The PDK used here is IHP SG13G2 with a modified .lib file: the timing, capacitance and power values were changed, while the .lef, .gds and wire RC files are unchanged. All results below are for the modified .lib, and differ from what the original PDK gives.

[src/rtl/drop_controller_pkg.sv]
// drop_controller_pkg: shared grid geometry, off-grid sentinels and FSM/move encodings
package drop_controller_pkg;
    localparam int COLS     = 10;
    localparam int ROWS     = 20;
    localparam int CELL     = 20;
    localparam int X_ORIGIN = 240;
    localparam int Y_ROW0   = 60;
    localparam logic [4:0] COL_OFF = 5'd10;
    localparam logic [4:0] ROW_OFF = 5'd20;
    typedef enum logic [2:0] {IDLE, SPAWN_CHK, READY, CHK_MOVE, LOCK, OVER} state_t;
    typedef enum logic [1:0] {MV_FALL, MV_LEFT, MV_RIGHT} move_t;
endpackage

[src/rtl/position_counter.sv]
// position_counter: maps square pixel coordinates to grid column/row, sentinel when off-grid
module position_counter
    import drop_controller_pkg::*;
(
    input  logic [9:0] sq2,
    input  logic [9:0] sq0,
    output logic [4:0] pos0,
    output logic [4:0] pos1
);
    logic [9:0] dx, dy;
    // offset from the grid origin, then divide by the cell pitch when inside the grid
    always_comb begin
        dx   = sq2 - 10'(X_ORIGIN);
        dy   = sq0 - 10'(Y_ROW0);
        pos0 = (sq2 >= 10'(X_ORIGIN) && dx < 10'(COLS * CELL)) ? 5'(dx / 10'(CELL)) : COL_OFF;
        pos1 = (sq0 >= 10'(Y_ROW0) && dy < 10'(ROWS * CELL)) ? 5'(dy / 10'(CELL)) : ROW_OFF;
    end
endmodule

[src/rtl/drop_controller.sv]
// drop_controller: falling-square sequencer with gravity, occupancy-checked moves and lock/respawn
module drop_controller
    import drop_controller_pkg::*;
#(
    parameter int TICK_DIV = 25000000,
    parameter int SPAWN_X  = 320,
    parameter int SPAWN_Y  = 60
) (
    input  logic       clk,
    input  logic       rst,
    input  logic       start,
    input  logic       btn_left,
    input  logic       btn_right,
    input  logic       btn_down,
    output logic [9:0] sq_x,
    output logic [9:0] sq_y,
    output logic [4:0] col,
    output logic [4:0] row,
    output logic       occ_req,
    output logic [4:0] occ_row,
    output logic [4:0] occ_col,
    input  logic       occ_valid,
    input  logic       occ_hit,
    output logic       lock_valid,
    output logic [4:0] lock_row,
    output logic [4:0] lock_col,
    input  logic       lock_ready,
    output logic       game_over,
    output logic       busy
);
    localparam int TW = (TICK_DIV > 1) ? $clog2(TICK_DIV) : 1;

    state_t        state, state_nx;
    move_t         mv, pick;
    logic [TW-1:0] tick_cnt;
    logic          pend_fall, pend_l, pend_r;
    logic [4:0]    tgt_row, tgt_col, nrow, ncol;
    logic          spawn, consume, do_latch, commit;
    logic          tick, set_fall, set_l, set_r;

    position_counter u_pos (.sq2(sq_x), .sq0(sq_y), .pos0(col), .pos1(row));

    assign busy       = state != IDLE && state != OVER;
    assign game_over  = state == OVER;
    assign occ_req    = state == SPAWN_CHK || state == CHK_MOVE;
    assign occ_row    = state == CHK_MOVE ? tgt_row : row;
    assign occ_col    = state == CHK_MOVE ? tgt_col : col;
    assign lock_valid = state == LOCK;
    assign lock_row   = row;
    assign lock_col   = col;
    assign tick       = busy && !btn_down && tick_cnt == TW'(TICK_DIV - 1);
    assign set_fall   = busy && (btn_down || tick);
    assign set_l      = busy && btn_left && !btn_right;
    assign set_r      = busy && btn_right && !btn_left;

    // gravity counter: free-runs while a piece is in play, soft drop restarts the period
    always_ff @(posedge clk) begin
        if (rst || set_fall) tick_cnt <= '0;
        else if (busy) tick_cnt <= tick_cnt + 1'b1;
    end

    // one-deep pending events; a new request in the consume cycle survives
    always_ff @(posedge clk) begin
        if (rst || spawn) begin
            pend_fall <= 1'b0;
            pend_l    <= 1'b0;
            pend_r    <= 1'b0;
        end else begin
            pend_fall <= set_fall || (pend_fall && !(consume && pick == MV_FALL));
            pend_l    <= set_l || (pend_l && !(consume && pick == MV_LEFT));
            pend_r    <= set_r || (pend_r && !(consume && pick == MV_RIGHT));
        end
    end

    // next state and control strobes; start overrides everything and restarts the piece
    always_comb begin
        state_nx = state;
        spawn    = 1'b0;
        consume  = 1'b0;
        do_latch = 1'b0;
        commit   = 1'b0;
        pick     = pend_fall ? MV_FALL : pend_l ? MV_LEFT : MV_RIGHT;
        nrow     = pick == MV_FALL ? row + 5'd1 : row;
        ncol     = pick == MV_LEFT ? col - 5'd1 : pick == MV_RIGHT ? col + 5'd1 : col;
        case (state)
            SPAWN_CHK: if (occ_valid) state_nx = occ_hit ? OVER : READY;
            READY: if (pend_fall || pend_l || pend_r) begin
                consume = 1'b1;
                if (pick == MV_FALL && row == 5'(ROWS - 1)) state_nx = LOCK;
                else if (!(pick == MV_LEFT && col == 5'd0) && !(pick == MV_RIGHT && col == 5'(COLS - 1))) begin
                    do_latch = 1'b1;
                    state_nx = CHK_MOVE;
                end
            end
            CHK_MOVE: if (occ_valid) begin
                commit   = !occ_hit;
                state_nx = (occ_hit && mv == MV_FALL) ? LOCK : READY;
            end
            LOCK: if (lock_ready) begin
                spawn    = 1'b1;
                state_nx = SPAWN_CHK;
            end
            default: ;
        endcase
        if (start) begin
            spawn    = 1'b1;
            consume  = 1'b0;
            do_latch = 1'b0;
            commit   = 1'b0;
            state_nx = SPAWN_CHK;
        end
    end

    // state, square position and latched move target
    always_ff @(posedge clk) begin
        if (rst) begin
            state   <= IDLE;
            sq_x    <= '0;
            sq_y    <= '0;
            mv      <= MV_FALL;
            tgt_row <= '0;
            tgt_col <= '0;
        end else begin
            state <= state_nx;
            if (spawn) begin
                sq_x <= 10'(SPAWN_X);
                sq_y <= 10'(SPAWN_Y);
            end else if (commit) begin
                sq_y <= mv == MV_FALL ? sq_y + 10'(CELL) : sq_y;
                sq_x <= mv == MV_LEFT ? sq_x - 10'(CELL) : mv == MV_RIGHT ? sq_x + 10'(CELL) : sq_x;
            end
            if (do_latch) begin
                mv      <= pick;
                tgt_row <= nrow;
                tgt_col <= ncol;
            end
        end
    end
endmodule

[config.mk]
export PLATFORM = ihp-sg13g2
export DESIGN_NAME = drop_controller
export DESIGN_NICKNAME = d
export VERILOG_FILES = /design/src/rtl/drop_controller_pkg.sv /design/src/rtl/position_counter.sv /design/src/rtl/drop_controller.sv
export SDC_FILE = /design/constraint.sdc
export NUM_CORES = 1
export LEC_CHECK = 0
export ABC_AREA = 0
export BUFFER_PORTS_ARGS = -buffer_cell sg13g2_buf_2
export CORE_MARGIN = 20
export CORE_UTILIZATION = 35
export CTS_CLUSTER_DIAMETER = 60
export DETAILED_ROUTE_END_ITERATION = 8
export HOLD_SLACK_MARGIN = 0.12
export LIB_FILES = /design/modified/sg13g2_stdcell_typ_1p20V_25C.lib
export MAX_ROUTING_LAYER = Metal4
export PLACE_DENSITY = 0.57
export SYNTH_ARGS = -nofsm -noshare
export SYNTH_HDL_FRONTEND = slang
export SYNTH_HIERARCHICAL = 1
export SYNTH_SLANG_ARGS = --single-unit
[constraint.sdc]
create_clock -name clk -period 2.33 [get_ports clk]
set_input_delay 0.233 -clock clk [delete_from_list [all_inputs] [get_ports clk]]
set_output_delay 0.233 -clock clk [all_outputs]
set_load 0.005 [all_outputs]
[ihp-sg13g2_excerpts/config.mk]
# Excerpt of ihp-sg13g2/config.mk
# The design's config.mk overrides what is set with ?=.
export DONT_USE_CELLS += \
sg13g2_lgcp_1 \
sg13g2_sighold \
sg13g2_slgcp_1 \
sg13g2_dfrbp_2
export IO_PLACER_V ?= Metal2
export IO_PLACER_H ?= Metal3
export CORE_MARGIN ?= 17.5
export PLACE_DENSITY ?= 0.65
export MIN_ROUTING_LAYER    ?= Metal2
export MAX_ROUTING_LAYER    ?= Metal5
[ihp-sg13g2_excerpts/tech.lef]
# Excerpt of ihp-sg13g2/lef/sg13g2_tech.lef
LAYER Metal2
  TYPE ROUTING ;
  DIRECTION VERTICAL ;
  PITCH 0.48 ;
  WIDTH 0.20 ;
END Metal2
LAYER Metal3
  TYPE ROUTING ;
  DIRECTION HORIZONTAL ;
  PITCH 0.42 ;
  WIDTH 0.20 ;
END Metal3
LAYER Metal4
  TYPE ROUTING ;
  DIRECTION VERTICAL ;
  PITCH 0.48 ;
  WIDTH 0.20 ;
END Metal4
LAYER Metal5
  TYPE ROUTING ;
  DIRECTION HORIZONTAL ;
  PITCH 0.42 ;
  WIDTH 0.20 ;
END Metal5
# Excerpt of ihp-sg13g2/lef/sg13g2_stdcell.lef
SITE CoreSite
  CLASS CORE ;
  SIZE 0.48 BY 3.78 ;
END CoreSite
[ihp-sg13g2_excerpts/setRC.tcl]
# Excerpt of ihp-sg13g2/setRC.tcl
# Resistance in kohm and capacitance in pF, per um of wire. Final timing uses extracted values instead.
set_layer_rc -layer Metal2 -resistance 2.53519E-03 -capacitance 1.69121E-04
set_layer_rc -layer Metal3 -resistance 1.54329E-03 -capacitance 1.82832E-04
set_layer_rc -layer Metal4 -resistance 6.31424E-04 -capacitance 1.66454E-04
set_layer_rc -layer Metal5 -resistance 6.84051E-04 -capacitance 8.57431E-05
set_wire_rc -signal -resistance 2.07259E-03 -capacitance 1.73072E-04
set_wire_rc -clock -resistance 2.48603E-03 -capacitance 1.44812E-04
[ihp-sg13g2_excerpts/modified/cells.lib]
/* modified .lib: these are not the original PDK's values */
/* An excerpt, not the whole library; the values are the modified ones that the flow read. Cells:
   for some kinds of gate, the type with the most total area after synthesis (run 1). It also covers
   part of the worst setup path after layout (run 1). Delay tables are given for some arcs of that
   path, cut to the rows and columns near its slews and loads. Of an arc's conditions, only those
   that set its delay on the path are kept. Further tables are examples, with their first few index
   points only. Other cells, attributes and tables are omitted. */
/* /design/modified/sg13g2_stdcell_typ_1p20V_25C.lib (modified) */
library (sg13g2_stdcell_typ_1p20V_25C) {
  delay_model : table_lookup;
  capacitive_load_unit (1,pf);
  leakage_power_unit : "1pW";
  time_unit : "1ns";
  voltage_unit : "1V";
  nom_voltage : 1.2;
  power_lut_template (POWER_7x7ds1) {
    variable_1 : input_transition_time;
    variable_2 : total_output_net_capacitance;
  }
  lu_table_template (TIMING_DELAY_7x7ds1) {
    variable_1 : input_net_transition;
    variable_2 : total_output_net_capacitance;
  }
  power_lut_template (passive_POWER_7x1ds1) {
    variable_1 : input_transition_time;
  }
  cell (sg13g2_a21oi_1) {
    area : 9.072;
    cell_leakage_power : 97.3055;
    pin (Y) {
      direction : "output";
      function : "!((A1*A2)+B1)";
      max_capacitance : 0.3;
    }
    pin (A1) {
      direction : "input";
      capacitance : 0.00250155;
    }
    pin (A2) {
      direction : "input";
      capacitance : 0.00253108;
    }
    pin (B1) {
      direction : "input";
      capacitance : 0.00238898;
    }
  }
  cell (sg13g2_a221oi_1) {
    area : 14.5152;
    pin (Y) {
      direction : "output";
      function : "!((A1*A2)+(B1*B2)+C1)";
      max_capacitance : 0.3;
      timing () {
        related_pin : "B1";
        timing_sense : negative_unate;
        timing_type : combinational;
        when : "(A1 * !A2 * B2 * !C1)";
        cell_rise (TIMING_DELAY_7x7ds1) {
          index_1 ("0.0186, 0.0966, 0.174");
          index_2 ("0.001, 0.0234");
          values ( \
            "0.0897095, 0.278458", \
            "0.114779, 0.306393", \
            "0.133091, 0.330802" \
          );
        }
      }
    }
    pin (A1) {
      direction : "input";
      capacitance : 0.00246224;
    }
    pin (A2) {
      direction : "input";
      capacitance : 0.00249205;
    }
    pin (B1) {
      direction : "input";
      capacitance : 0.00242736;
    }
    pin (B2) {
      direction : "input";
      capacitance : 0.00250709;
    }
    pin (C1) {
      direction : "input";
      capacitance : 0.0023704;
    }
  }
  cell (sg13g2_and2_1) {
    area : 9.072;
    cell_leakage_power : 97.7031;
    pin (X) {
      direction : "output";
      function : "(A*B)";
      max_capacitance : 0.3;
    }
    pin (A) {
      direction : "input";
      capacitance : 0.00200862;
    }
    pin (B) {
      direction : "input";
      capacitance : 0.00200353;
    }
  }
  cell (sg13g2_and3_1) {
    area : 12.7008;
    pin (X) {
      direction : "output";
      function : "(A*B*C)";
      max_capacitance : 0.3;
      timing () {
        related_pin : "A";
        timing_sense : positive_unate;
        timing_type : combinational;
        cell_fall (TIMING_DELAY_7x7ds1) {
          index_1 ("0.0186, 0.0966, 0.174");
          index_2 ("0.001, 0.0234, 0.039");
          values ( \
            "0.0585212, 0.113839, 0.147788", \
            "0.0921949, 0.148941, 0.182991", \
            "0.113783, 0.172143, 0.206318" \
          );
        }
      }
    }
    pin (A) {
      direction : "input";
      capacitance : 0.00200322;
    }
    pin (B) {
      direction : "input";
      capacitance : 0.00198638;
    }
    pin (C) {
      direction : "input";
      capacitance : 0.00199276;
    }
  }
  cell (sg13g2_buf_1) {
    area : 7.2576;
    cell_leakage_power : 105.904;
    pin (X) {
      direction : "output";
      function : "A";
      max_capacitance : 0.3;
    }
    pin (A) {
      direction : "input";
      capacitance : 0.00178808;
    }
  }
  cell (sg13g2_buf_8) {
    area : 23.5872;
    pin (X) {
      direction : "output";
      function : "A";
      max_capacitance : 2.4;
      timing () {
        related_pin : "A";
        timing_sense : positive_unate;
        timing_type : combinational;
        cell_fall (TIMING_DELAY_7x7ds1) {
          index_1 ("0.0186, 0.0966");
          index_2 ("0.001, 0.1872");
          values ( \
            "0.0769098, 0.156872", \
            "0.122242, 0.20368" \
          );
        }
      }
    }
    pin (A) {
      direction : "input";
      capacitance : 0.00676697;
    }
  }
  cell (sg13g2_dfrbpq_1) {
    area : 48.9888;
    cell_leakage_power : 403.308;
    pin (Q) {
      direction : "output";
      function : "IQ";
      max_capacitance : 0.3;
    }
    pin (CLK) {
      direction : "input";
      capacitance : 0.00243732;
      internal_power () {
        rise_power (passive_POWER_7x1ds1) {
          index_1 ("0.0186, 0.0966, 0.174");
          values ( \
            "0.00950025, 0.00916803, 0.00919073" \
          );
        }
      }
    }
    pin (D) {
      direction : "input";
      capacitance : 0.00124927;
    }
    pin (RESET_B) {
      direction : "input";
      capacitance : 0.00447626;
    }
    ff (IQ,IQN) {
      clear : "RESET_B'";
      clocked_on : "CLK";
      next_state : "D";
    }
  }
  cell (sg13g2_dfrbpq_2) {
    area : 50.8032;
    pin (Q) {
      direction : "output";
      function : "IQ";
      max_capacitance : 0.6;
      timing () {
        related_pin : "CLK";
        timing_sense : non_unate;
        timing_type : rising_edge;
        cell_rise (TIMING_DELAY_7x7ds1) {
          index_1 ("0.0186, 0.0966");
          index_2 ("0.001, 0.0468, 0.078");
          values ( \
            "0.252893, 0.36126, 0.427034", \
            "0.309592, 0.417945, 0.48367" \
          );
        }
      }
    }
    pin (CLK) {
      direction : "input";
      capacitance : 0.00244557;
    }
    pin (D) {
      direction : "input";
      capacitance : 0.00125249;
    }
    pin (RESET_B) {
      direction : "input";
      capacitance : 0.00451503;
    }
    ff (IQ,IQN) {
      clear : "RESET_B'";
      clocked_on : "CLK";
      next_state : "D";
    }
  }
  cell (sg13g2_inv_1) {
    area : 5.4432;
    cell_leakage_power : 64.2633;
    pin (Y) {
      direction : "output";
      function : "!(A)";
      max_capacitance : 0.3;
      timing () {
        related_pin : "A";
        timing_sense : negative_unate;
        timing_type : combinational;
        cell_rise (TIMING_DELAY_7x7ds1) {
          index_1 ("0.0186, 0.0966, 0.174");
          index_2 ("0.001, 0.0234, 0.039");
          values ( \
            "0.0333148, 0.137533, 0.207582", \
            "0.0645301, 0.206354, 0.279194", \
            "0.0801241, 0.260869, 0.342204" \
          );
        }
      }
    }
    pin (A) {
      direction : "input";
      capacitance : 0.00295347;
    }
  }
  cell (sg13g2_mux2_1) {
    area : 18.144;
    cell_leakage_power : 268.51;
    pin (X) {
      direction : "output";
      function : "(!S*A0)+(S*A1)";
      max_capacitance : 0.3;
      timing () {
        related_pin : "A1";
        timing_sense : positive_unate;
        timing_type : combinational;
        cell_fall (TIMING_DELAY_7x7ds1) {
          index_1 ("0.0186, 0.0966, 0.174");
          index_2 ("0.001, 0.0234");
          values ( \
            "0.1484, 0.262805", \
            "0.196873, 0.312789", \
            "0.233629, 0.352797" \
          );
        }
      }
    }
    pin (A0) {
      direction : "input";
      capacitance : 0.00208541;
    }
    pin (A1) {
      direction : "input";
      capacitance : 0.00216346;
    }
    pin (S) {
      direction : "input";
      capacitance : 0.00378773;
    }
  }
  cell (sg13g2_nand2b_1) {
    area : 9.072;
    pin (Y) {
      direction : "output";
      function : "!(!A_N*B)";
      max_capacitance : 0.3;
      timing () {
        related_pin : "B";
        timing_sense : negative_unate;
        timing_type : combinational;
        cell_fall (TIMING_DELAY_7x7ds1) {
          index_1 ("0.0186, 0.0966, 0.174, 0.3294");
          index_2 ("0.001, 0.0234");
          values ( \
            "0.0378554, 0.132506", \
            "0.0611691, 0.167966", \
            "0.0754259, 0.198831", \
            "0.0940075, 0.24977" \
          );
        }
      }
    }
    pin (A_N) {
      direction : "input";
      capacitance : 0.00188343;
    }
    pin (B) {
      direction : "input";
      capacitance : 0.00254131;
    }
  }
  cell (sg13g2_nand3_1) {
    area : 9.072;
    cell_leakage_power : 70.6197;
    pin (Y) {
      direction : "output";
      function : "!(A*B*C)";
      max_capacitance : 0.3;
    }
    pin (A) {
      direction : "input";
      capacitance : 0.00241901;
    }
    pin (B) {
      direction : "input";
      capacitance : 0.00252797;
    }
    pin (C) {
      direction : "input";
      capacitance : 0.0025025;
    }
  }
  cell (sg13g2_nor2_1) {
    area : 7.2576;
    cell_leakage_power : 51.4126;
    pin (Y) {
      direction : "output";
      function : "!(A+B)";
      max_capacitance : 0.3;
      internal_power () {
        related_pin : "B";
        rise_power (POWER_7x7ds1) {
          index_1 ("0.0186, 0.0966, 0.174");
          index_2 ("0.001, 0.0234, 0.039");
          values ( \
            "0.00188939, 0.00224278, 0.0022449", \
            "0.00181883, 0.00202853, 0.00205858", \
            "0.00194916, 0.00200982, 0.00202593" \
          );
        }
      }
    }
    pin (A) {
      direction : "input";
      capacitance : 0.00243254;
    }
    pin (B) {
      direction : "input";
      capacitance : 0.00233525;
    }
  }
  cell (sg13g2_nor3_2) {
    area : 16.3296;
    pin (Y) {
      direction : "output";
      function : "!(A+B+C)";
      max_capacitance : 0.6;
      timing () {
        related_pin : "B";
        timing_sense : negative_unate;
        timing_type : combinational;
        cell_rise (TIMING_DELAY_7x7ds1) {
          index_1 ("0.0186, 0.0966");
          index_2 ("0.001, 0.0468");
          values ( \
            "0.0588747, 0.245149", \
            "0.0812117, 0.271624" \
          );
        }
      }
    }
    pin (A) {
      direction : "input";
      capacitance : 0.00460775;
    }
    pin (B) {
      direction : "input";
      capacitance : 0.00460144;
    }
    pin (C) {
      direction : "input";
      capacitance : 0.00445748;
    }
  }
  cell (sg13g2_o21ai_1) {
    area : 9.072;
    cell_leakage_power : 79.7832;
    pin (Y) {
      direction : "output";
      function : "!((A1+A2)*B1)";
      max_capacitance : 0.3;
      timing () {
        related_pin : "A1";
        timing_sense : negative_unate;
        timing_type : combinational;
        cell_fall (TIMING_DELAY_7x7ds1) {
          index_1 ("0.0966, 0.174");
          index_2 ("0.001, 0.0234, 0.039");
          values ( \
            "0.0885868, 0.213632, 0.292499", \
            "0.108762, 0.249621, 0.331604" \
          );
        }
      }
    }
    pin (A1) {
      direction : "input";
      capacitance : 0.00310183;
    }
    pin (A2) {
      direction : "input";
      capacitance : 0.00307335;
    }
    pin (B1) {
      direction : "input";
      capacitance : 0.00295286;
    }
  }
  cell (sg13g2_or3_1) {
    area : 12.7008;
    cell_leakage_power : 137.773;
    pin (X) {
      direction : "output";
      function : "(A+B+C)";
      max_capacitance : 0.3;
      timing () {
        related_pin : "B";
        timing_sense : positive_unate;
        timing_type : combinational;
        cell_fall (TIMING_DELAY_7x7ds1) {
          index_1 ("0.0186, 0.0966, 0.174");
          index_2 ("0.001, 0.0234, 0.039");
          values ( \
            "0.20369, 0.322919, 0.383083", \
            "0.248472, 0.368128, 0.428941", \
            "0.281699, 0.40387, 0.465083" \
          );
        }
      }
    }
    pin (A) {
      direction : "input";
      capacitance : 0.00215321;
    }
    pin (B) {
      direction : "input";
      capacitance : 0.00209793;
    }
    pin (C) {
      direction : "input";
      capacitance : 0.00199456;
    }
  }
  cell (sg13g2_tielo) {
    area : 7.2576;
    cell_leakage_power : 39.9151;
    pin (L_LO) {
      direction : "output";
      function : "0";
    }
  }
  cell (sg13g2_xnor2_1) {
    area : 14.5152;
    cell_leakage_power : 179.186;
    pin (Y) {
      direction : "output";
      function : "!(A^B)";
      max_capacitance : 0.3;
      timing () {
        related_pin : "A";
        timing_sense : non_unate;
        timing_type : combinational;
        cell_rise (TIMING_DELAY_7x7ds1) {
          index_1 ("0.0186, 0.0966");
          index_2 ("0.001, 0.0234");
          values ( \
            "0.0549401, 0.188279", \
            "0.0827572, 0.220769" \
          );
        }
      }
      internal_power () {
        related_pin : "B";
        rise_power (POWER_7x7ds1) {
          index_1 ("0.0186, 0.0966, 0.174");
          index_2 ("0.001, 0.0234");
          values ( \
            "0.00676146, 0.00673336", \
            "0.00647485, 0.00660885", \
            "0.00647959, 0.0066207" \
          );
        }
      }
    }
    pin (A) {
      direction : "input";
      capacitance : 0.0053407;
    }
    pin (B) {
      direction : "input";
      capacitance : 0.00483389;
    }
  }
}
(results with the modified .lib)
# Yosys cells after proc, flatten, opt, wreduce, memory -nomap -nowiden
# Index checks and enable logic that the tools add are counted.
# W data, S select, Z words.
# word_totals
out_inout_bits	54
elab_cells	148
ff_bits	63
# classes
n_reduce_logical	57
div	2
mux	40
eq_ne	23
addsub	9
order_cmp	4
# op_table
operator	count
$mux W5	7
$add A25 B1 Y25 const B	1
$eq A25 B25 Y1 const B	1
$mux W3	8
$logic_and A1 B1 Y1	21
$add A10 B5 Y10 const B	2
$div A10 B5 Y10 const B	2
$mux W10	2
$mux W6	3
$mux W9	2
$mux W1	15
$ne A3 B3 Y1 const B	5
$pmux W3 S4	1
$reduce_and A6 Y1	2
$add A5 B1 Y5 const B	2
$ge A10 B6 Y1 const B	1
$ge A10 B8 Y1 const B	1
$lt A10 B8 Y1 const B	1
$lt A10 B9 Y1 const B	1
$sub A10 B5 Y10 const B	1
$sub A10 B6 Y10 const B	1
$sub A10 B8 Y10 const B	1
$logic_not A1 Y1	9
$logic_or A1 B1 Y1	9
21 further kinds	36

# Depth between registers and ports, before layout
# Gate-level depths: netlist (run 1).
# depth
depth_word	13
depth_mapped	19
mapped_depth_nobuf	13

# Cells and area by module
# The synthesis (run 1) kept the hierarchy.
# modules_own_cells
module	seq_area_each_um2	instances	area_per_inst_um2	cells_each
drop_controller	2890.3	1	6999.8	461
position_counter	0.0	1	2655.8	266

# Least setup slack after synthesis (run 1)
# OpenSTA, ideal clock, no wires.
# synth_path
path_kind	reg-to-reg
startpoint	reg sq_y[4]
endpoint	reg tgt_col[4]
t_arrival_ns	2.407
period_less_slack_ns	2.593
n_path_buf	6
slack_ns	-0.263
stages_incl_launch_ff	19
setup_time_ns	0.187
cell_sequence	dfrbpq_1 -> buf_8 -> and3_1 -> buf_2 -> nor3_1 -> o21ai_1 -> nand4_1 -> buf_2 -> o21ai_1 -> mux2_1 -> o21ai_1 -> a221oi_1 -> and3_1 -> buf_1 -> a221oi_1 -> buf_2 -> buf_2 -> o21ai_1 -> a21oi_1
# synth_between
elab_chain_cells	10
word_cells_on_any_way	12
cone_classes	add/sub (1); div (1); order compare (2); eq/ne (1); mux (5); reduce/logical (2)
# synth_lines
element	line_no	text
from (decl)	drop_controller.sv:16	output logic [9:0] sq_y,
from (signal assigned)	drop_controller.sv:127	sq_y <= 10'(SPAWN_Y);
from (signal assigned)	drop_controller.sv:129	sq_y <= mv == MV_FALL ? sq_y + 10'(CELL) : sq_y;
parallel branches: the longest is 3 deep, another holds $sub A10 B6 Y10	--	
$mux W5 (*)	position_counter.sv:16	pos1 = (sq0 >= 10'(Y_ROW0) && dy < 10'(ROWS * CELL)) ? 5'(dy / 10'(CELL)) : ROW_OFF;
named net lock_row[1]	drop_controller.sv:25	output logic [4:0] lock_row,
$eq A5 B5 Y1 (*)	drop_controller.sv:89	if (pick == MV_FALL && row == 5'(ROWS - 1)) state_nx = LOCK;
$logic_and A1 B1 Y1 (*)	drop_controller.sv:89	
$mux W1 (*)	drop_controller.sv:89	
$mux W1 (*)	drop_controller.sv:87	READY: if (pend_fall || pend_l || pend_r) begin
$mux W1 (*)	drop_controller.sv:85	case (state)
$mux W1 (*)	drop_controller.sv:105	if (start) begin
to (signal assigned)	drop_controller.sv:135	tgt_col <= ncol;
to (decl)	drop_controller.sv:37	logic [4:0] tgt_row, tgt_col, nrow, ncol;
# Mark *: on every way through the listed nets, which the timed path passes.
# A chain may end at the register's enable or synchronous reset.

# Worst setup path after layout (run 1)
# layout_path
startpoint	reg sq_x[8]
endpoint	reg tgt_col[2]
# layout_between
elab_chain_cells	13
word_cells_on_any_way	22
cone_classes	add/sub (3); div (1); order compare (2); eq/ne (1); mux (8); reduce/logical (7)
# layout_lines
element	line_no	text
from (decl)	drop_controller.sv:15	output logic [9:0] sq_x,
from (signal assigned)	drop_controller.sv:126	sq_x <= 10'(SPAWN_X);
from (signal assigned)	drop_controller.sv:130	sq_x <= mv == MV_LEFT ? sq_x - 10'(CELL) : mv == MV_RIGHT ? sq_x + 10'(CELL) : sq_x;
parallel branches: the longest is 3 deep, another holds $sub A10 B8 Y10	--	
$mux W5 (*)	position_counter.sv:15	pos0 = (sq2 >= 10'(X_ORIGIN) && dx < 10'(COLS * CELL)) ? 5'(dx / 10'(CELL)) : COL_OFF;
$eq A5 B4 Y1 or $logic_not A5 Y1 (tied branches)	drop_controller.sv:90	else if (!(pick == MV_LEFT && col == 5'd0) && !(pick == MV_RIGHT && col == 5'(COLS - 1))) begin
$logic_and A1 B1 Y1	drop_controller.sv:90	
$logic_not A1 Y1	drop_controller.sv:90	
$logic_and A1 B1 Y1	drop_controller.sv:90	
$mux W1	drop_controller.sv:90	
$mux W1	drop_controller.sv:89	
$mux W1	drop_controller.sv:87	
$mux W1	drop_controller.sv:85	
$mux W1	drop_controller.sv:105	
# Every way passes the cells marked *.

# Use of the excerpt's cells after synthesis (run 1)
# synth_cell_usage
cell	count	area_um2
dfrbpq_1	59	2890.3
xnor2_1	38	551.6
nor2_1	75	544.3
o21ai_1	53	480.8
a21oi_1	48	435.5
buf_1	57	413.7
mux2_1	20	362.9
nand3_1	29	263.1
buf_8	11	259.5
a221oi_1	14	203.2
and2_1	18	163.3
nand2b_1	18	163.3
inv_1	29	157.9
or3_1	10	127.0
and3_1	8	101.6
nor3_2	1	16.3
tielo	2	14.5
types not in the excerpt (21)	237	2506.9
total	727	9655.6

# Worst setup path after layout (run 1), arc by arc
# With extracted wires. A load is pins plus wire; the timer also models wire resistance, so a delay can differ from the table's value at that load.
# layout_launch
path_kind	reg-to-reg
launch_clock_arrival_ns	0.3316
# layout_path_arcs
cell	arc	edge_in_out	input_wire_delay_ns	input_transition_ns	output_load_pF	arc_delay_ns
dfrbpq_2	CLK->Q	rise->rise	0.0000	0.0333	0.0416	0.3588
nand2b_1	B->Y	rise->fall	0.0011	0.1424	0.0130	0.1321
mux2_1	A1->X	fall->fall	0.0001	0.0982	0.0063	0.2252
a221oi_1	B1->Y	fall->rise	0.0001	0.0683	0.0051	0.1404
o21ai_1	A1->Y	rise->fall	0.0000	0.1276	0.0034	0.1107
mux2_1	A0->X	fall->fall	0.0000	0.0617	0.0097	0.2200
a21o_1	B1->X	fall->fall	0.0001	0.0813	0.0029	0.1144
and3_1	C->X	fall->fall	0.0000	0.0262	0.0056	0.0822
a21o_2	B1->X	fall->fall	0.0000	0.0281	0.0399	0.1738
buf_8	A->X	fall->fall	0.0008	0.0830	0.0080	0.1174
or2_1	A->X	fall->fall	0.0001	0.0256	0.0026	0.1591
mux2_1	A1->X	fall->fall	0.0000	0.0455	0.0086	0.2040
or3_1	B->X	fall->fall	0.0001	0.0762	0.0030	0.2474
and3_1	A->X	fall->fall	0.0000	0.0543	0.0053	0.0846
nor3_2	B->Y	fall->rise	0.0000	0.0276	0.0020	0.0655
# layout_path_end
t_arrival_ns	2.7699
required_ns	2.4749
slack_ns	-0.2950

(results with the modified .lib)
==> results of run 1 <==
[worst paths after layout]
check                           slack [ns]           to        from
worst max-delay path                 -0.29   tgt_col[2]     sq_x[8]
worst min-delay path                  0.14  tick_cnt[0]    btn_down
worst max register to register       -0.29   tgt_col[2]     sq_x[8]
worst min register to register        0.40   tgt_col[3]  tgt_col[3]
[final cells by class]
class / instances / area share
timing repair buffer: 284 / 0.216
inverter: 31 / 0.0145
clock inverter: 5 / 0.00211
sequential: 59 / 0.226
tie: 64 / 0.0360
clock buffer: 27 / 0.0637
multi-input combinational: 542 / 0.442
[per-layer routing]
layer | vias to the layer above | global-route usage
Metal5 | - | -
Metal4 | 0 | 0
Metal3 | 130 | 0.0999
Metal2 | 2492 | 0.168
Metal1 | 3018 | -
[power by group]
group	internal, uW	switching (uW)
Clock	907	355
Sequential	1190	8.22
Combinational	129	150
[cells by family (layout without fill, tap and decap cells)]
group | count (synthesis) | count (layout) | synth area share
simple gates | 328 | 328 | 0.315
compound gates | 143 | 143 | 0.150
buf+inv | 123 | 347 | 0.120
flops | 59 | 59 | 0.299
xor+xnor | 51 | 51 | 0.0767
mux | 20 | 20 | 0.0376
other cells | 3 | 64 | 0.00225
[sequential cells by signal (all words and copies together) (netlist names)]
signal / count
pend_fall: 1
sq_y: 8
tick_cnt: 25
state: 3
sq_x: 8
tgt_col: 5
mv: 2
tgt_row: 5
pend_r: 1
pend_l: 1
[cells in the final DEF, fill, tap and decap left out, types with 29 or more instances in the layout]
cell | synthesis | layout
o21ai_1 | 53 | 53
buf_8 | 11 | 35
buf_2 | 19 | 73
a21oi_1 | 48 | 47
dfrbpq_1 | 59 | 47
xnor2_1 | 38 | 38
buf_1 | 57 | 182
inv_1 | 29 | 30
tiehi | 1 | 59
nand3_1 | 29 | 29
nor2_1 | 75 | 70
[critical path, cell delays in order, from the launching register on]
cell and delay, ns:
dfrbpq_2 0.36, nand2b_1 0.13, mux2_1 0.23, a221oi_1 0.14, o21ai_1 0.11, mux2_1 0.22, a21o_1 0.11, and3_1 0.08
a21o_2 0.17, buf_8 0.12, or2_1 0.16, mux2_1 0.20, or3_1 0.25, and3_1 0.08, nor3_2 0.07
[what timing repair did]
item,4_1_cts,5_1_grt
hold endpoints to repair,2,0
setup buffers,28,23
endpoints found under the setup margin,32,32
hold buffers,2,0
resized for setup,43,54
pin swaps,28,26
[metrics by stage]
step | setup WS, ns | total power [uW] | TNS [ns]
finish | -0.295 | 2740 | -5.31
global placement | -0.254 | 1450 | -2.48
global route | -0.483 | 2860 | -11.58
detailed placement | -0.258 | 1450 | -2.50
floorplan | -0.124 | 1380 | -1.31
CTS | -0.216 | 2740 | -4.32
==> impl_metrics.toml, run 1 <==
[status]
outcome = "finished with violations"
violations = "max-fanout violations, negative setup slack"

[logic_synthesis]
syn_area_um2 = 9660
yosys_warnings = 4
ys_types = 38
synth_most_common_cell = "nor2_1"
postSynthAreaPerCell_um2 = 13.3
ys_ff_latch = 59
yosysSeqAreaShare = 0.299
synthCells = 727
synthTopCellsByArea = "dfrbpq_1 30%, xnor2_1 5.7%, nor2_1 5.6%"
synth_top_area_frac = 0.299
synth_top_area_cell = "dfrbpq_1"
ys_top_cells_by_count = "75 x nor2_1, 59 x dfrbpq_1, 57 x buf_1"
synth_flop_cell = "dfrbpq_1"

[timing]
fin_crit_sh = 1.13
slew_headroom = 0.822
drv_slew = 0
setup_viol = 30
hold_ws_ns = 0.140
rsz0062_at_grt = "yes"
clock.fmax_ghz = 0.381
finalWorstSetupSlack_ns = -0.295
finalHoldViolCount = 0
drv_fanout = 1
worst_pin_slew_ns = 0.446
layout_min_cycle_time_ns = 2.62
fin_worst_skew_ns = 0.00435

[power_and_ir_drop]
p_leak_uw = 0.681
p_per_area_nw_per_um2 = 212
ir_drop_uv = 4460

[clocking]
cts.sink_count = 59
clk_path_buf_depth = 2
clkTransAtPathRegs_ns = 0.03
cts_tree = "done"
cts_root_buffer = "buf_8"
numCtsBuffers = 17
h-tree-depth = 4
clock_latency_ns = 0.33

[die]
dieArea_um2 = 42500
tap_cells = 0
io_pins = 63
die_y_um = 206
coreArea_um2 = 26900
initial_utilization = 0.359
rows = 43
die_x_um = 206

[cells_and_area]
design_area_um2 = 12900
drive_gt1_frac = 0.190
layout.nets = 1008
multiInputGateArea_um2 = 5710
fill_cells = 1685
final_cells = 1012
seqCellArea_um2 = 2910
num_antenna_cells = 0
syn2layout_area_growth_pct = 33.7
final_util = 0.480

[placement]
placed_area_um2 = 11000
hpwlAfterDp_mm = 16.0
dp.cells = 933
gp_congestion = 0.590
portBuffers = 56

[routing]
routed.top_layer = "Metal4"
wl_per_cell_um = 20.7
drt_iter0_drc = 319
wirelength_mm = 20.9
first_pass_iters = 4
wl_metal4_um = 566
vias = 5640
wl_metal3_mm = 8.60
metal2Wirelength_mm = 11.8
drtAntennaViolNets = 0
vias_per_cell = 5.57
post-route-drc-count = 0

[hold_path]
min_path_type = "in2reg"
hold_depth = 4

[setup_path]
crit_type = "reg2reg"
startpoint_type = "register"
cp.required_ns = 2.47
path_max_fanout = 8
cp.arrival_ns = 2.77
worstRegToRegCells = 14
endpoint_kind = "register"

[grt]
grt_pass1_wl_mm = 32.7
grt_pass1_vias = 5485
track_usage = 0.0902
antenna_found_initial = 0
grt_overflow = 0
grt_start_max_net_pins = 17

[flow_run]
maxCapViolCount = 0
Power figures use the tool's default switching activity.
==> inputs of run 2 (changes only) <==
- CORE_ASPECT_RATIO: not set -> 1.2
(results with the modified .lib)
==> run 2 against run 1 <==
- the run still ends with max-fanout violations, negative setup slack unresolved
- worst hold slack improved by 0.0026 ns
- first-iteration DRC count rose by 3.4%
- critical path depth rose by 3
- final cell count fell by 0.99%
- design area fell by 0.89%
- clock skew rose by 0.00094 ns
- non-clock buffer count fell by 10
- sequential cell count did not move
- worst setup slack improved by 0.089 ns
- utilization fell by 0.33 points
==> impl_metrics.toml, run 2 (synthesis results as in run 1) <==
[status]
outcome = "finished with violations"
violations = "max-fanout violations, negative setup slack"

[routing]
drt_iter0_drc = 330
post-route-drc-count = 0
first_pass_iters = 4
wl_per_cell_um = 21.9
metal2Wirelength_mm = 12.3
wirelength_mm = 22.0
wl_metal4_mm = 1.05
drtAntennaViolNets = 0
vias = 5665
wl_metal3_mm = 8.59
vias_per_cell = 5.65

[placement]
gp_congestion = 0.598
portBuffers = 56
dp.cells = 932
hpwlAfterDp_mm = 16.7

[clocking]
cts.sink_count = 59
clock_latency_ns = 0.33
h-tree-depth = 4
clkTransAtPathRegs_ns = 0.03
numCtsBuffers = 17
cts_root_buffer = "buf_8"
clk_path_buf_depth = 2
cts_tree = "done"

[grt]
track_usage = 0.0975
grt_pass1_wl_mm = 34.9
grt_overflow = 0
antenna_found_initial = 0
grt_pass1_vias = 5567
grt_start_max_net_pins = 17

[die]
tap_cells = 0
io_pins = 63
dieArea_um2 = 42500
die_x_um = 192
rows = 47
coreArea_um2 = 26900
die_y_um = 222
initial_utilization = 0.359

[setup_path]
startpoint_type = "register"
cp.required_ns = 2.48
endpoint_kind = "register"
path_max_fanout = 7
cp.arrival_ns = 2.68
crit_type = "reg2reg"

[timing]
clock.fmax_ghz = 0.394
rsz0062_at_grt = "yes"
finalWorstSetupSlack_ns = -0.206
fin_crit_sh = 1.09
worst_pin_slew_ns = 0.539
setup_viol = 31
drv_fanout = 1
finalHoldViolCount = 0
drv_slew = 0
layout_min_cycle_time_ns = 2.54
slew_headroom = 0.785
fin_worst_skew_ns = 0.00529
finalSetupTns_ns = -4.07

[cells_and_area]
final_cells = 1002
layout.nets = 998
final_cell_mix = "169 x buf_1, 87 x buf_2, 70 x nor2_1, 59 x tiehi, 53 x o21ai_1"
num_antenna_cells = 0
top_regs = "tick_cnt (25), sq_x (8), sq_y (8)"
largest_register = "tick_cnt"
syn2layout_area_growth_pct = 32.5
final_common_cell = "buf_1"
largest_reg_flops = 25
drive_gt1_frac = 0.196

[power_and_ir_drop]
ir_drop_uv = 23100
p_per_area_nw_per_um2 = 214
p_leak_uw = 0.681

[hold_path]
min_path_type = "in2reg"

[flow_run]
maxCapViolCount = 0
run 2: path summary, 6_finish.rpt:
kind                            startpoint     endpoint  slack, ns  cells past startpoint
worst max-delay path               sq_x[8]   tgt_col[2]      -0.21                     17
worst min-delay path              btn_down  tick_cnt[0]       0.14                      4
worst max register to register     sq_x[8]   tgt_col[2]      -0.21                     17
worst min register to register  tgt_col[0]   tgt_col[0]       0.42                      2
run 2: area by class of cell:
| cell class | instances | area [um2] |
|---|---|---|
| timing repair buffer | 274 | 2650 |
| fill | 1685 | 14100 |
| clock inverter | 5 | 27.2 |
| tie | 64 | 464 |
| multi-input combinational | 542 | 5740 |
| inverter | 31 | 189 |
| clock buffer | 27 | 822 |
| sequential | 59 | 2910 |
run 2: repair_timing:
item,in CTS,in global routing
cloned,0,0
setup buffers,34,7
hold buffers,2,0
hold endpoints to repair,2,0
pin swaps,19,23
endpoints found under the setup margin,33,37
gates resized for setup,67,27
run 2: stage by stage:
step	worst slack, ns	hold slack (ns)	utilization	cell area [um2]	power (uW)
after global routing	-0.407	0.132	0.476	12800	2850
final	-0.206	0.142	0.476	12800	2740
after CTS	-0.220	0.124	0.468	12600	2760
after detailed placement	-0.293	0.392	0.410	11000	1450
after global placement	-0.279	0.389	0.410	11000	1450
after floorplan	-0.124	0.363	-	10200	1380
run 2: layer usage:
layer / share of wire / vias to the layer above / global-route usage
Metal5: 0 / - / -
Metal3: 0.39 / 160 / 0.0975
Metal1: - / 2996 / -
Metal2: 0.56 / 2509 / 0.194
Metal4: 0.048 / 0 / 0.000743
run 2: where the power goes:
group	internal, uW	switching (uW)
Sequential	1190	9.50
Clock	907	358
Combinational	126	152
Total	2220	520
run 2: worst max-delay path, cell delays in order (launching register included):
cell and delay, ns:
dfrbpq_2 0.34, buf_2 0.13, nor2b_2 0.08, a22oi_1 0.07, nor2_1 0.04, or4_1 0.37, xnor2_1 0.14, buf_1 0.09
and3_1 0.08, a21o_2 0.15, buf_8 0.10, nand3b_1 0.05, o21ai_1 0.10, a221oi_1 0.20, buf_8 0.18, buf_8 0.10
and3_1 0.12, nor3_2 0.03
==> inputs of run 3 (changes only) <==
- SKIP_CTS_REPAIR_TIMING: not set -> 1
(results with the modified .lib)
==> run 3 against run 2 <==
- the flow still finishes with violations (max-fanout violations, negative setup slack)
- routed wire length shrank 0.59%
- combinational power is 3% lower
- final cell count rose by 0.30%
- non-clock buffer count up 3
- critical path type unchanged
- largest power group unchanged
==> impl_metrics.toml, run 3 (synthesis results as in run 1) <==
[placement]
placed_area_um2 = 11000
hpwlAfterDp_mm = 16.7
portBuffers = 56
dp.cells = 932
gp_congestion = 0.598

[timing]
finalWorstSetupSlack_ns = -0.221
slew_headroom = 0.788
finalHoldViolCount = 0
setup_viol = 26
drv_slew = 0
fin_crit_sh = 1.10
drv_fanout = 1
worst_pin_slew_ns = 0.532
rsz0062_at_grt = "yes"
clock.fmax_ghz = 0.392
layout_min_cycle_time_ns = 2.55
fin_worst_skew_ns = 0.0105

[power_and_ir_drop]
p_per_area_nw_per_um2 = 214
ir_drop_uv = 23100
p_sw_frac = 0.189
p_int_uw = 2220
combPwrFrac = 0.098
p_seq_frac = 0.439
p_leak_uw = 0.680
power.switching_uw = 518
clkPwrFrac = 0.463

[die]
die_y_um = 222
rows = 47
dieArea_um2 = 42500
coreArea_um2 = 26900
io_pins = 63
initial_utilization = 0.359
die_x_um = 192
tap_cells = 0

[setup_path]
endpoint_kind = "register"
cp.required_ns = 2.48
path_max_fanout = 8
cp.arrival_ns = 2.70
startpoint_type = "register"
crit_type = "reg2reg"

[status]
outcome = "finished with violations"
violations = "max-fanout violations, negative setup slack"

[cells_and_area]
largest_register = "tick_cnt"
top_regs = "tick_cnt (25), sq_x (8), sq_y (8)"
drive_gt1_frac = 0.196
final_cells = 1005
layout.nets = 1001
design_area_um2 = 12800
num_antenna_cells = 0
largest_reg_flops = 25
final_cell_mix = "175 x buf_1, 84 x buf_2, 69 x nor2_1, 59 x tiehi, 53 x o21ai_1"
syn2layout_area_growth_pct = 32.7
final_common_cell = "buf_1"

[routing]
drtAntennaViolNets = 0
wl_per_cell_um = 21.7
post-route-drc-count = 0
wirelength_mm = 21.9
first_pass_iters = 5
vias_per_cell = 5.67
drt_iter0_drc = 310
vias = 5694

[grt]
grt_pass1_wl_mm = 33.7
track_usage = 0.0943
grt_pass1_vias = 5434
grt_start_max_net_pins = 17
grt_overflow = 0
antenna_found_initial = 0

[clocking]
cts.sink_count = 59
numCtsBuffers = 17
clk_path_buf_depth = 2
cts_root_buffer = "buf_8"
h-tree-depth = 4
clock_latency_ns = 0.33
clkTransAtPathRegs_ns = 0.03
cts_tree = "done"

[flow_run]
maxCapViolCount = 0

[hold_path]
min_path_type = "in2reg"
-- run 3: stage by stage --
step                 util  worst slack [ns]  total power (uW)  TNS [ns]  hold WS, ns
finish              0.477            -0.221              2740     -4.39        0.128
global route        0.477            -0.397              2840     -9.76        0.123
CTS                 0.441            -0.465              2730     -7.62       0.0793
detailed placement  0.410            -0.293              1450     -3.44        0.392
global placement    0.410            -0.279              1450     -3.44        0.389
floorplan               -            -0.124              1380     -1.31        0.363
-- run 3: worst paths after layout --
check | start | endpoint | slack [ns] | depth (start not counted)
max | sq_y[8] | state[2] | -0.22 | 18
min | btn_left | pend_l | 0.13 | 3
max reg2reg | sq_y[8] | state[2] | -0.22 | 18
min reg2reg | tgt_col[0] | tgt_col[0] | 0.42 | 2
-- run 3: worst max-delay path, cell delays in order, from the launching register on --
cell and delay, ns:
dfrbpq_2 0.33, buf_1 0.12, nor2b_2 0.05, buf_2 0.10
and4_1 0.09, nor3_2 0.06, nand4_1 0.12, buf_2 0.15
o21ai_1 0.12, mux2_1 0.18, o21ai_1 0.07, a221oi_1 0.18
buf_1 0.13, and3_1 0.13, nand3_1 0.11, buf_2 0.16
o21ai_1 0.12, a22oi_1 0.09, a21oi_1 0.06
-- run 3: power groups by stage --
stage          clock, uW  combinational (uW)  sequential (uW)
2_1_floorplan          0                 172             1210
3_3_place_gp           0                 234             1210
3_5_place_dp           0                 233             1210
4_1_cts             1300                 234             1200
5_1_grt             1340                 302             1200
6_report            1270                 269             1200
-- run 3: area by class of cell --
class / count / area (um2)
fill: 1687 / 14000
timing repair buffer: 277 / 2650
inverter: 31 / 196
sequential: 59 / 2910
tie: 64 / 464
clock inverter: 5 / 27.2
clock buffer: 27 / 822
multi-input combinational: 542 / 5740
-- run 3: layer usage --
metal   up-vias  global-route usage  part of all wire  wire length (um)
Metal5        -                   -                 0                 0
Metal4        0            0.000106             0.042               912
Metal3      156              0.0955              0.40              8660
Metal2     2534               0.187              0.56             12300
Metal1     3004                   -                 -                 -
